**config.mk**
```make
export PLATFORM = asap7
export DESIGN_NAME = ahb_hex_display
export DESIGN_NICKNAME = d
export VERILOG_FILES = /design/src/rtl/ahb_hex_display.sv
export SDC_FILE = /design/constraint.sdc
export NUM_CORES = 1
export LEC_CHECK = 0
export BUFFER_PORTS_ARGS = -buffer_cell BUFx2_ASAP7_75t_R
export CORE_ASPECT_RATIO = 0.9
export CORE_MARGIN = 1
export CORE_UTILIZATION = 35
export CORNER = BC
export DETAILED_ROUTE_END_ITERATION = 16
export PLACE_DENSITY = 0.64
export SYNTH_ARGS = -nofsm -noshare
export SYNTH_HDL_FRONTEND = slang
export SYNTH_SLANG_ARGS = --single-unit
```
**constraint.sdc**
```tcl
# times in ps, capacitances in fF
create_clock -name HCLK -period 472 [get_ports HCLK]
set_input_delay 70.8 -clock HCLK [delete_from_list [all_inputs] [get_ports HCLK]]
set_output_delay 70.8 -clock HCLK [all_outputs]
set_load 2 [all_outputs]
```
**src/rtl/ahb_hex_display.sv**
```systemverilog
// ahb_hex_display: AHB-Lite slave scanning a 32-bit word onto an 8-digit seven-segment display.
// Define HEX_DISPLAY_READBACK_EN to make DisplayData/Control readable; otherwise reads return 0.
module ahb_hex_display #(
  parameter int SCAN_DIVIDE = 50000
) (
  input  logic        HCLK,
  input  logic        HRESETn,
  input  logic [31:0] HADDR,
  input  logic [31:0] HWDATA,
  input  logic [2:0]  HSIZE,
  input  logic [1:0]  HTRANS,
  input  logic        HWRITE,
  input  logic        HREADY,
  input  logic        HSEL,
  output logic [31:0] HRDATA,
  output logic        HREADYOUT,
  output logic [6:0]  Segments,
  output logic        DecimalPoint,
  output logic [7:0]  DigitSelect
);
  localparam int CW = SCAN_DIVIDE > 1 ? $clog2(SCAN_DIVIDE) : 1;
  localparam logic [CW-1:0] LAST = CW'(SCAN_DIVIDE - 1);
  logic          sel, show;
  logic          we_q, we_d, re_q, re_d, wa_q, wa_d;
  logic [31:0]   disp_q, disp_d;
  logic [16:0]   ctrl_q, ctrl_d;
  logic [CW-1:0] cnt_q, cnt_d;
  logic [2:0]    idx_q, idx_d;
  logic [3:0]    nib;
  logic [6:0]    glyph, seg_q, seg_d;
  logic          dp_q, dp_d;
  logic [7:0]    dsel_q, dsel_d;
  always_comb begin
    sel    = HREADY && HSEL && HTRANS != 2'b00;
    we_d   = sel && HWRITE;
    re_d   = sel && !HWRITE;
    wa_d   = sel && HADDR[2];
    disp_d = (we_q && !wa_q) ? HWDATA : disp_q;
    ctrl_d = (we_q && wa_q) ? HWDATA[16:0] : ctrl_q;
    cnt_d  = (cnt_q == LAST) ? '0 : cnt_q + 1'b1;
    idx_d  = (cnt_q == LAST) ? idx_q + 3'd1 : idx_q;
    nib    = disp_q[{idx_q, 2'b00} +: 4];
    show   = !ctrl_q[16] && ctrl_q[idx_q];
    dsel_d = show ? ~(8'd1 << idx_q) : 8'hFF;
    seg_d  = show ? glyph : 7'h7F;
    dp_d   = show ? ~ctrl_q[{1'b1, idx_q}] : 1'b1;
  end
  // Active-low glyphs, bit0=a .. bit6=g; b and d are lowercase
  always_comb begin
    glyph = 7'h7F;
    case (nib)
      4'h0: glyph = 7'h40;
      4'h1: glyph = 7'h79;
      4'h2: glyph = 7'h24;
      4'h3: glyph = 7'h30;
      4'h4: glyph = 7'h19;
      4'h5: glyph = 7'h12;
      4'h6: glyph = 7'h02;
      4'h7: glyph = 7'h78;
      4'h8: glyph = 7'h00;
      4'h9: glyph = 7'h10;
      4'hA: glyph = 7'h08;
      4'hB: glyph = 7'h03;
      4'hC: glyph = 7'h46;
      4'hD: glyph = 7'h21;
      4'hE: glyph = 7'h06;
      default: glyph = 7'h0E;
    endcase
  end
  always_ff @(posedge HCLK or negedge HRESETn) begin
    if (!HRESETn) begin
      we_q   <= 1'b0;
      re_q   <= 1'b0;
      wa_q   <= 1'b0;
      disp_q <= '0;
      ctrl_q <= 17'h000FF;
      cnt_q  <= '0;
      idx_q  <= '0;
      seg_q  <= 7'h7F;
      dp_q   <= 1'b1;
      dsel_q <= 8'hFF;
    end else begin
      we_q   <= we_d;
      re_q   <= re_d;
      wa_q   <= wa_d;
      disp_q <= disp_d;
      ctrl_q <= ctrl_d;
      cnt_q  <= cnt_d;
      idx_q  <= idx_d;
      seg_q  <= seg_d;
      dp_q   <= dp_d;
      dsel_q <= dsel_d;
    end
  end
`ifdef HEX_DISPLAY_READBACK_EN
  assign HRDATA = !re_q ? '0 : wa_q ? {15'd0, ctrl_q} : disp_q;
`else
  assign HRDATA = '0;
`endif
  assign HREADYOUT    = 1'b1;
  assign Segments     = seg_q;
  assign DecimalPoint = dp_q;
  assign DigitSelect  = dsel_q;
endmodule

```
==> flow_metrics.tcl, run 1 <==
set metrics [dict create \
    grt_pass1_wl_mm 1.83 \
    status "completed" \
    cts.path.max_buffers 2 \
    p_per_area_mw_per_mm2 8370 \
    syn-cell-area_um2 63.6 \
    rrSetupSlack_ps 147 \
    rows 47 \
    setup_slack_ps 147 \
    gr-total-overflow 0 \
    synthCells 437 \
    regArea_um2 32.6 \
    wl_per_cell_um 1.71 \
    die_h_um 14.8 \
    drt-total-wl_mm 1.14 \
    antenna_cells 0 \
    endpoint "Segments[0]$_DFF_PN1_" \
    cts.sinks 86 \
    fin_skew_ps 3.15 \
    start_kind "flip-flop" \
    placed_area_um2 72.0 \
    synth_cell_type_count 27 \
    final_common_cell "TIEHIx1" \
    start_util 0.354 \
    slew_viol_final 0 \
    cts_hold_buf 0 \
    critPathLaunch "idx_q[1]$_DFFE_PN0P_" \
    postCtsSetupBuffers 0 \
    final_core_util 0.411 \
    track_usage 0.0598 \
    drive_gt1_frac 0.245 \
    cts_made_buffers 9 \
    grt_max_degree 39 \
    r2r_start "idx_q[1]$_DFFE_PN0P_" \
    p_leak_nw 34.7 \
    cts-root-buf "BUFx4" \
    irDropWorstVdd_mv 2.11 \
    required_ps 506 \
    reg2reg_to "Segments[0]$_DFF_PN1_" \
    crit_arrival_ps 359 \
    criticalPathCategory "flip-flop to flip-flop" \
    syn_to_final_growth_pct 16.2 \
    final_cell_area_um2 73.9 \
    detail-route-antenna-nets 0 \
    dp_slack_ps 154 \
    vias 4042 \
    finalHoldViolCount 0 \
    synth-seq-cells 86 \
    drc 0 \
    relSlewSlack 0.321 \
    setup_violations 0 \
    dr_wl_m3_um 496 \
    ys_seq_area_frac 0.513 \
    fin_total_pwr_mw 0.618 \
    port_buffers 55 \
    ff2ff_path_depth 7 \
    pin_count 123 \
    fp.dieW_um 16.2 \
    wl_m2_um 468 \
    hold_class "primary input to flip-flop" \
    h-tree-depth 3 \
    core_um2 180 \
    end_kind "flip-flop" \
    layout_common_cells "TIEHIx1, DFFASRHQNx1, AO21x1, BUFx2, NOR2x1" \
    path_clk_slew_ps 19 \
    post_drt_via_cell_ratio 6.04 \
    cts_resized 0 \
    critical_path_peak_fanout 18 \
    tritoncts "built" \
    syn_avg_cell_area_um2 0.145 \
    min_period_ps 325 \
    clk_latency_ps 48 \
    hpwl_um 870 \
    fillers 931 \
    cap_violations 0 \
    placedCellCount 654 \
    gp_congestion 0.525 \
    fin_crit_sh 0.689 \
    tns_ps 0 \
    worst_hold_slack_ps 32.4 \
    worstMarginPinSlew_ps 217 \
    drt_iter0_drc 88 \
    dr.pass1.iters 3 \
    first_global_vias 3758 \
    die_area_um2 240 \
    rsz0062_at_grt "no" \
    max_freq_mhz 3080 \
    ys_warn_count 1 \
    nNetsFinal 645 \
    fin_cells 669 \
    m4RoutedLength_um 129 \
    multi_input_area_um2 25.6 \
]
## final cells by class
class	instances	share of cell area
Sequential cell	86	0.441
Multi-Input combinational cell	263	0.346
Tie cell	119	0.0705
Timing Repair Buffer	59	0.0598
Tap cell	94	0.0371
Clock buffer	13	0.0235
Inverter	33	0.0195
Clock inverter	2	0.00197
## where the power goes
part	switching [mW]	internal, mW
sequential	0.0239	0.255
combinational	0.0743	0.0814
clock	0.0890	0.0951
## how the worst min path moves through the flow
stage	slack, ps	endpoint	cells after the start	from
2_1_floorplan	43	cnt_q[0]$_DFF_PN0_	0	cnt_q[0]$_DFF_PN0_
3_3_place_gp	45	cnt_q[0]$_DFF_PN0_	0	cnt_q[0]$_DFF_PN0_
3_5_place_dp	47	disp_q[0]$_DFFE_PN0P_	2	disp_q[0]$_DFFE_PN0P_
4_1_cts	31	we_q$_DFF_PN0_	2	HWRITE
5_1_grt	29	we_q$_DFF_PN0_	2	HWRITE
6_report	32	we_q$_DFF_PN0_	2	HWRITE
## flip-flops by register name, summed over array words and instances (netlist names)
| signal | cells |
|---|---|
| idx_q | 3 |
| Segments | 7 |
| cnt_q | 16 |
| DigitSelect | 8 |
| ctrl_q | 17 |
| we_q | 1 |
| DecimalPoint | 1 |
| disp_q | 32 |
| wa_q | 1 |
## cells in the mapped netlist
| cell type | number | area [um2] |
|---|---|---|
| XOR2x2 | 6 | 0.962 |
| XNOR2x2 | 5 | 0.802 |
| OR5x1 | 1 | 0.117 |
| AO21x1 | 59 | 5.16 |
| AND2x4 | 1 | 0.146 |
| NAND2x1 | 28 | 2.45 |
| AND4x1 | 3 | 0.306 |
| DFFASRHQNx1 | 86 | 32.6 |
| OR3x1 | 16 | 1.40 |
| AOI21x1 | 4 | 0.467 |
| TIEHIx1 | 1 | 0.0437 |
| NOR2x1 | 44 | 3.85 |
| AO32x1 | 2 | 0.233 |
| OA211x2 | 8 | 0.933 |
| TIELOx1 | 1 | 0.0437 |
| MAJx2 | 1 | 0.131 |
| AND2x2 | 33 | 2.89 |
| OR2x2 | 3 | 0.262 |
| OA21x2 | 10 | 1.02 |
| AOI221x1 | 1 | 0.204 |
| AO221x1 | 7 | 1.02 |
| OR4x1 | 5 | 0.510 |
| BUFx2 | 53 | 3.86 |
| AND3x1 | 17 | 1.49 |
| AOI211x1 | 3 | 0.525 |
| OAI21x1 | 6 | 0.700 |
| INVx1 | 33 | 1.44 |
## logic make-up after synthesis
kind of cell / synth area share
AOI/OAI and AO/OA: 0.161
xor gates and xnor gates: 0.0278
adders and majority gates: 0.00206
buffers and inverters: 0.0835
DFF: 0.513
other: 0.00138
and+or+nand+nor: 0.211
## worst max-delay path: stages, from the launching register on
cell and delay (ps):
DFFASRHQNx1 85, INVx1 57, AO21x1 27, AO32x1 24, AOI211x1 46, XNOR2x2 37, OAI21x1 9, AO221x1 19
## layer usage
metal,up-vias,share of wire,track usage
M7,-,0,0
M6,0,0,0
M5,0,0.043,0.0220
M4,45,0.11,0.0288
M3,223,0.43,0.105
M2,2216,0.41,0.141
M1,1558,-,-
No activity file was read; power rests on OpenSTA's default activity.
==> inputs of run 2 (changes only) <==
ABC_AREA = 1   (was unset)
PLACE_DENSITY = 0.63   (was 0.64)
clock period = 310 ps   (was 472 ps; I/O delays follow)
==> run 2 against run 1 <==
  * First-iteration DRC count up 22%
  * Power rose by 64%
  * Worst hold slack worse by 25 ps
  * Non-clock buffer count increased by 3
  * Wire length rose by 7.6%
  * Die area rose by 7.9%
  * Critical endpoint is now Segments[3]$_DFF_PN1_
  * Core utilization fell by 0.41 points
  * Critical path type unchanged
  * Sequential share of layout area decreased by 3.2 points
  * Register-to-register slack worse by 89 ps
  * Sequential power is 58% higher
  * Flip-flop and latch count stayed put
==> flow_metrics.tcl, run 2 <==
set metrics [dict create \
    p_per_area_mw_per_mm2 12700 \
    max_freq_mhz 3970 \
    synth.most_common_cell "DFFASRHQNx1" \
    fp.dieW_um 16.8 \
    start_util 0.354 \
    rsz0062_at_grt "no" \
    path_cells "BUFx3 -> NAND2x1 -> AOI21x1 -> OAI21x1 -> NAND2x2 -> INVx3 -> NAND2x1 -> NAND2x1 -> AOI21x1 -> NAND2x1" \
    irDropWorstVdd_mv 2.83 \
    drt-total-wl_mm 1.23 \
    synth_top_area_share 0.470 \
    hp-start "HADDR[2]" \
    fin_crit_sh 0.813 \
    nNetsFinal 715 \
    antenna_cells 0 \
    synth_top_area_cell "DFFASRHQNx1" \
    async_reset_ff_frac 1.00 \
    finalHoldViolCount 0 \
    gr-total-overflow 0 \
    grt_pass1_wl_mm 2.02 \
    clk_latency_ps 49 \
    cts_resized 0 \
    p_sw_frac 0.322 \
    final_common_cell "TIEHIx1" \
    top_register "disp_q" \
    p_switching_mw 0.327 \
    cts-root-buf "BUFx4" \
    required_ps 344 \
    combPwrFrac 0.269 \
    syn_avg_cell_area_um2 0.138 \
    rows 49 \
    status "completed" \
    min_period_ps 252 \
    ys_seq_area_frac 0.470 \
    criticalPathCategory "flip-flop to flip-flop" \
    pin_count 123 \
    synthTopCellsByCount "DFFASRHQNx1, INVx1, NAND2x1" \
    wl_per_cell_um 1.65 \
    max_stage_delay_ps 72 \
    h-tree-depth 3 \
    detail-route-antenna-nets 0 \
    hold_class "primary input to flip-flop" \
    synthFlopType "DFFASRHQNx1" \
    p_int_mw 0.689 \
    synth_cell_type_count 33 \
    seq_power_share 0.433 \
    first_global_vias 4249 \
    p_leak_nw 36.7 \
    end_kind "flip-flop" \
    path_clk_slew_ps 19 \
    hpwl_um 948 \
    reg2reg_to "Segments[3]$_DFF_PN1_" \
    relSlewSlack 0.501 \
    track_usage 0.0612 \
    cap_violations 0 \
    post_drt_via_cell_ratio 5.84 \
    worst_hold_slack_ps 7.33 \
    critPathLaunch "idx_q[0]$_DFFE_PN0P_" \
    syn_to_final_growth_pct 14.9 \
    dr.pass1.iters 4 \
    die_h_um 15.4 \
    synth_area_leaders "DFFASRHQNx1, NAND2x1, NOR2x1" \
    m2_usage 0.137 \
    crit_arrival_ps 286 \
    die_area_um2 259 \
    ff2ff_path_depth 10 \
    synthCells 501 \
    largest_reg_flops 32 \
    synth-seq-cells 86 \
    fillers 1023 \
    cp_slowest_cell "DFFASRHQNx1" \
    busiest_layer "M2" \
    r2r_start "idx_q[0]$_DFFE_PN0P_" \
    cts.path.max_buffers 2 \
    gp_congestion 0.551 \
    tns_ps 0 \
    drt_iter0_drc 107 \
    port_buffers 55 \
    start_kind "flip-flop" \
    cts_hold_buf 0 \
    crit_path_frequent_cell "NAND2x1" \
    worstMarginPinSlew_ps 160 \
    grt_max_degree 51 \
    slew_viol_final 0 \
    core_um2 196 \
    syn-cell-area_um2 69.4 \
    tritoncts "built" \
    critical_path_peak_fanout 8 \
    cts.sinks 86 \
    cts_made_buffers 9 \
    postCtsSetupBuffers 0 \
    setup_violations 0 \
    layout_common_cells "TIEHIx1, DFFASRHQNx1, INVx1, BUFx2, NAND2x1" \
    vias 4343 \
    drive_gt1_frac 0.223 \
    grt_use_m3 0.114 \
    grt_use_m4 0.0249 \
    drc 0 \
    ys_warn_count 1 \
    reg_top3 "disp_q: 32 flops, ctrl_q: 17 flops, cnt_q: 16 flops" \
    fin_skew_ps 3.40 \
    pwr-share-clk 0.298 \
    endpoint "Segments[3]$_DFF_PN1_" \
    rrSetupSlack_ps 58 \
]
[run 2: changes by cell type after synthesis, moves of 5 or more]
cell / previous run / this run
INVx1: 33 / 79
NAND2x1: 28 / 56
AND2x2: 33 / 9
AO21x1: 59 / 38
AOI21x1: 4 / 23
OR3x1: 16 / 2
OA21x2: 10 / 22
OAI21x1: 6 / 17
BUFx2: 53 / 45
NOR2x2: 0 / 8
AO221x1: 7 / 0
OA211x2: 8 / 1
XOR2x2: 6 / 13
AND3x1: 17 / 22
[run 2: power by group through the flow]
stage | logic (mW) | registers (mW) | clock network [mW]
6_report | 0.273 | 0.440 | 0.303
5_1_grt | 0.288 | 0.442 | 0.321
4_1_cts | 0.273 | 0.440 | 0.309
3_5_place_dp | 0.272 | 0.450 | 0
3_3_place_gp | 0.269 | 0.450 | 0
2_1_floorplan | 0.234 | 0.446 | 0
[run 2: worst max-delay path: cells and delay by family, from the launching register on]
| family | cells | cell delay, ps |
|---|---|---|
| DFF | 1 | 72 |
| AOI/OAI and AO/OA | 3 | 39 |
| buffers and inverters | 2 | 47 |
| and+or+nand+nor | 5 | 72 |
[run 2: layer usage]
metal	up-vias	wire (um)
M7	-	0
M6	0	0
M5	0	64
M4	56	111
M3	230	569
M2	2371	485
M1	1686	-
[run 2: cell families (layout without fill, tap and decap cells)]
family          Yosys count  in the layout  share of synthesized area
compound gates          110            110                      0.168
xor+xnor                 14             14                     0.0324
buf+inv                 136            164                      0.121
flops                    86             86                      0.470
other cells               2            119                    0.00126
simple gates            153            153                      0.207
[run 2: how the worst min path moves through the flow]
stage                                   endpoint  slack (ps)  depth (start not counted)
after floorplan           DecimalPoint$_DFF_PN1_          21                          0
after global placement        cnt_q[0]$_DFF_PN0_          37                          0
after detailed placement      cnt_q[0]$_DFF_PN0_          37                          0
after CTS                         wa_q$_DFF_PN0_           5                          2
after global routing              wa_q$_DFF_PN0_           3                          2
final                             wa_q$_DFF_PN0_           7                          2
[run 2: area by class of cell]
cell class | instances | area (um2) | share of cell area
repair buffers | 62 | 4.68 | 0.0587
clock buffers | 15 | 2.00 | 0.0251
inverters | 86 | 4.02 | 0.0505
flip-flops and latches | 86 | 32.6 | 0.409
tie cells | 119 | 5.21 | 0.0653
well taps | 98 | 2.86 | 0.0358
multi-input cells | 277 | 28.3 | 0.355
clock inverters | 1 | 0.0729 | 0.000914
[run 2: stage by stage]
stage | worst slack (ps) | instances | util | power [mW] | area [um2]
3_5_place_dp | 65.5 | 728 | 0.397 | 0.722 | 77.7
6_report | 58.1 | 744 | 0.407 | 1.02 | 79.7
4_1_cts | 60.8 | 744 | 0.407 | 1.02 | 79.7
3_3_place_gp | 67.4 | 728 | 0.397 | 0.719 | 77.7
5_1_grt | 50.1 | 744 | 0.407 | 1.05 | 79.7
2_1_floorplan | 95.5 | 618 | - | 0.680 | 74.5
==> inputs of run 3 (changes only) <==
PLACE_DENSITY = 0.65   (was 0.63)
clock period = 220 ps   (was 310 ps; I/O delays follow)
==> run 3 against run 2 <==
  * The run now ends with setup timing unresolved
  * Maximum frequency grew 14%
  * Non-clock buffer count grew 57
  * Final cell count grew 7.8%
  * Design area grew 6.9%
  * Critical endpoint is now Segments[4]$_DFF_PN1_
  * Clock power grew 13%
  * First-iteration DRC count shrank 52%
  * Wire length up 3.3%
  * Setup slack lost 59 ps
==> flow_metrics.tcl, run 3 (same netlist as run 2, synthesis figures left out) <==
set metrics [dict create \
    pin_count 123 \
    rows 49 \
    relSlewSlack 0.737 \
    min_period_ps 221 \
    cts.sinks 86 \
    cts_made_buffers 9 \
    cap_violations 0 \
    dp_slack_ps -3.63 \
    slew_viol_final 0 \
    nNetsFinal 773 \
    layout_common_cells "TIEHIx1, DFFASRHQNx1, INVx1, BUFx2, NAND2x1" \
    antenna_cells 0 \
    endpoint "Segments[4]$_DFF_PN1_" \
    top_register "disp_q" \
    grt_pass1_wl_mm 2.03 \
    vias 4589 \
    start_util 0.354 \
    h-tree-depth 3 \
    r2r_start "idx_q[0]$_DFFE_PN0P_" \
    fin_crit_sh 1.01 \
    gr-total-overflow 0 \
    drc 0 \
    gp_congestion 0.548 \
    post_drt_via_cell_ratio 5.72 \
    critPathLaunch "idx_q[0]$_DFFE_PN0P_" \
    detail-route-antenna-nets 0 \
    tritoncts "built" \
    finalHoldViolCount 0 \
    rsz0062_at_grt "yes" \
    end_kind "flip-flop" \
    grt_max_degree 35 \
    worst_hold_slack_ps 3.45 \
    ff2ff_path_depth 10 \
    multi_input_area_um2 28.6 \
    p_leak_nw 43.2 \
    drive_gt1_frac 0.294 \
    failed_checks "setup timing" \
    start_kind "flip-flop" \
    setup_violations 3 \
    die_h_um 15.4 \
    drt-total-wl_mm 1.27 \
    required_ps 255 \
    drt_iter0_drc 51 \
    fin_total_pwr_mw 1.40 \
    cts.path.max_buffers 2 \
    hpwl_um 958 \
    track_usage 0.0616 \
    dr.pass1.iters 4 \
    rrSetupSlack_ps -1 \
    port_buffers 55 \
    wl_per_cell_um 1.58 \
    hp-start "HWDATA[17]" \
    criticalPathCategory "flip-flop to flip-flop" \
    max_freq_mhz 4520 \
    clk_latency_ps 49 \
    fillers 1014 \
    die_area_um2 259 \
    final_common_cell "TIEHIx1" \
    hold_class "primary input to flip-flop" \
    cts-root-buf "BUFx4" \
    worstMarginPinSlew_ps 84.2 \
    regArea_um2 32.6 \
    status "finished, violations left" \
    largest_reg_flops 32 \
    irDropWorstVdd_mv 4.25 \
    fp.dieW_um 16.8 \
    path_clk_slew_ps 20 \
    p_per_area_mw_per_mm2 16400 \
    reg_top3 "disp_q: 32 flops, ctrl_q: 17 flops, cnt_q: 16 flops" \
    critical_path_peak_fanout 5 \
    syn_to_final_growth_pct 22.9 \
    setup_slack_ps -1.13 \
    crit_arrival_ps 256 \
    first_global_vias 4296 \
    core_um2 196 \
    reg2reg_to "Segments[4]$_DFF_PN1_" \
    fin_skew_ps 3.71 \
]
run 3: critical path, cell delays in order, from the launching register on:
cell and delay (ps):
DFFASRHQNx1 50, BUFx6f 21, BUFx6f 17, OR2x2 17, AOI21x1 9, OAI21x1 12
NAND2x2 22, INVx3 14, BUFx6f 15, OAI21x1 7, AO21x1 16
run 3: where the power goes:
| group | switching (mW) | internal, mW | leakage, nW |
|---|---|---|---|
| Sequential | 0.0398 | 0.579 | 9.94 |
| Combinational | 0.243 | 0.194 | 32.1 |
| Clock | 0.204 | 0.137 | 1.16 |
run 3: worst min-delay path by stage:
stage	cells after the start	endpoint	slack, ps
final	3	disp_q[17]$_DFFE_PN0P_	3
after global routing	3	disp_q[17]$_DFFE_PN0P_	1
after CTS	3	disp_q[17]$_DFFE_PN0P_	2
after detailed placement	0	cnt_q[0]$_DFF_PN0_	38
after global placement	0	cnt_q[0]$_DFF_PN0_	37
after floorplan	0	DecimalPoint$_DFF_PN1_	7
run 3: metrics by stage:
| step | instance area (um2) | setup TNS, ps | instances | util |
|---|---|---|---|---|
| CTS | 83.1 | 0 | 786 | 0.425 |
| global route | 85.2 | -21.0 | 802 | 0.435 |
| global placement | 79.3 | -7.94 | 743 | 0.405 |
| floorplan | 74.5 | 0 | 618 | - |
| detailed placement | 79.3 | -15.5 | 743 | 0.405 |
| finish | 85.2 | -2.78 | 802 | 0.435 |
run 3: cell type report:
type                    count  share of cell area
repair buffers            119               0.121
clock inverters             5             0.00462
inverters                  86              0.0482
clock buffers              11              0.0137
tie cells                 119              0.0611
well taps                  98              0.0335
flip-flops and latches     86               0.382
multi-input cells         278               0.336
run 3: metal layers:
layer  vias up  wire length (um)  global-route usage
M1        1803                 -                   -
M2        2520               507               0.140
M3         208               605               0.117
M4          58               101              0.0247
M5           0                57              0.0207
M6           0                 0                   0
M7           -                 0                   0
run 3: what timing repair did:
| action | in CTS | in global routing |
|---|---|---|
| resized for setup | 1 | 14 |
| hold endpoints to repair | 27 | 0 |
| pin swaps | 3 | 24 |
| setup buffers | 9 | 17 |
| cloned | 1 | 0 |
| endpoints found under the setup margin | 7 | 7 |
| hold buffers | 17 | 0 |
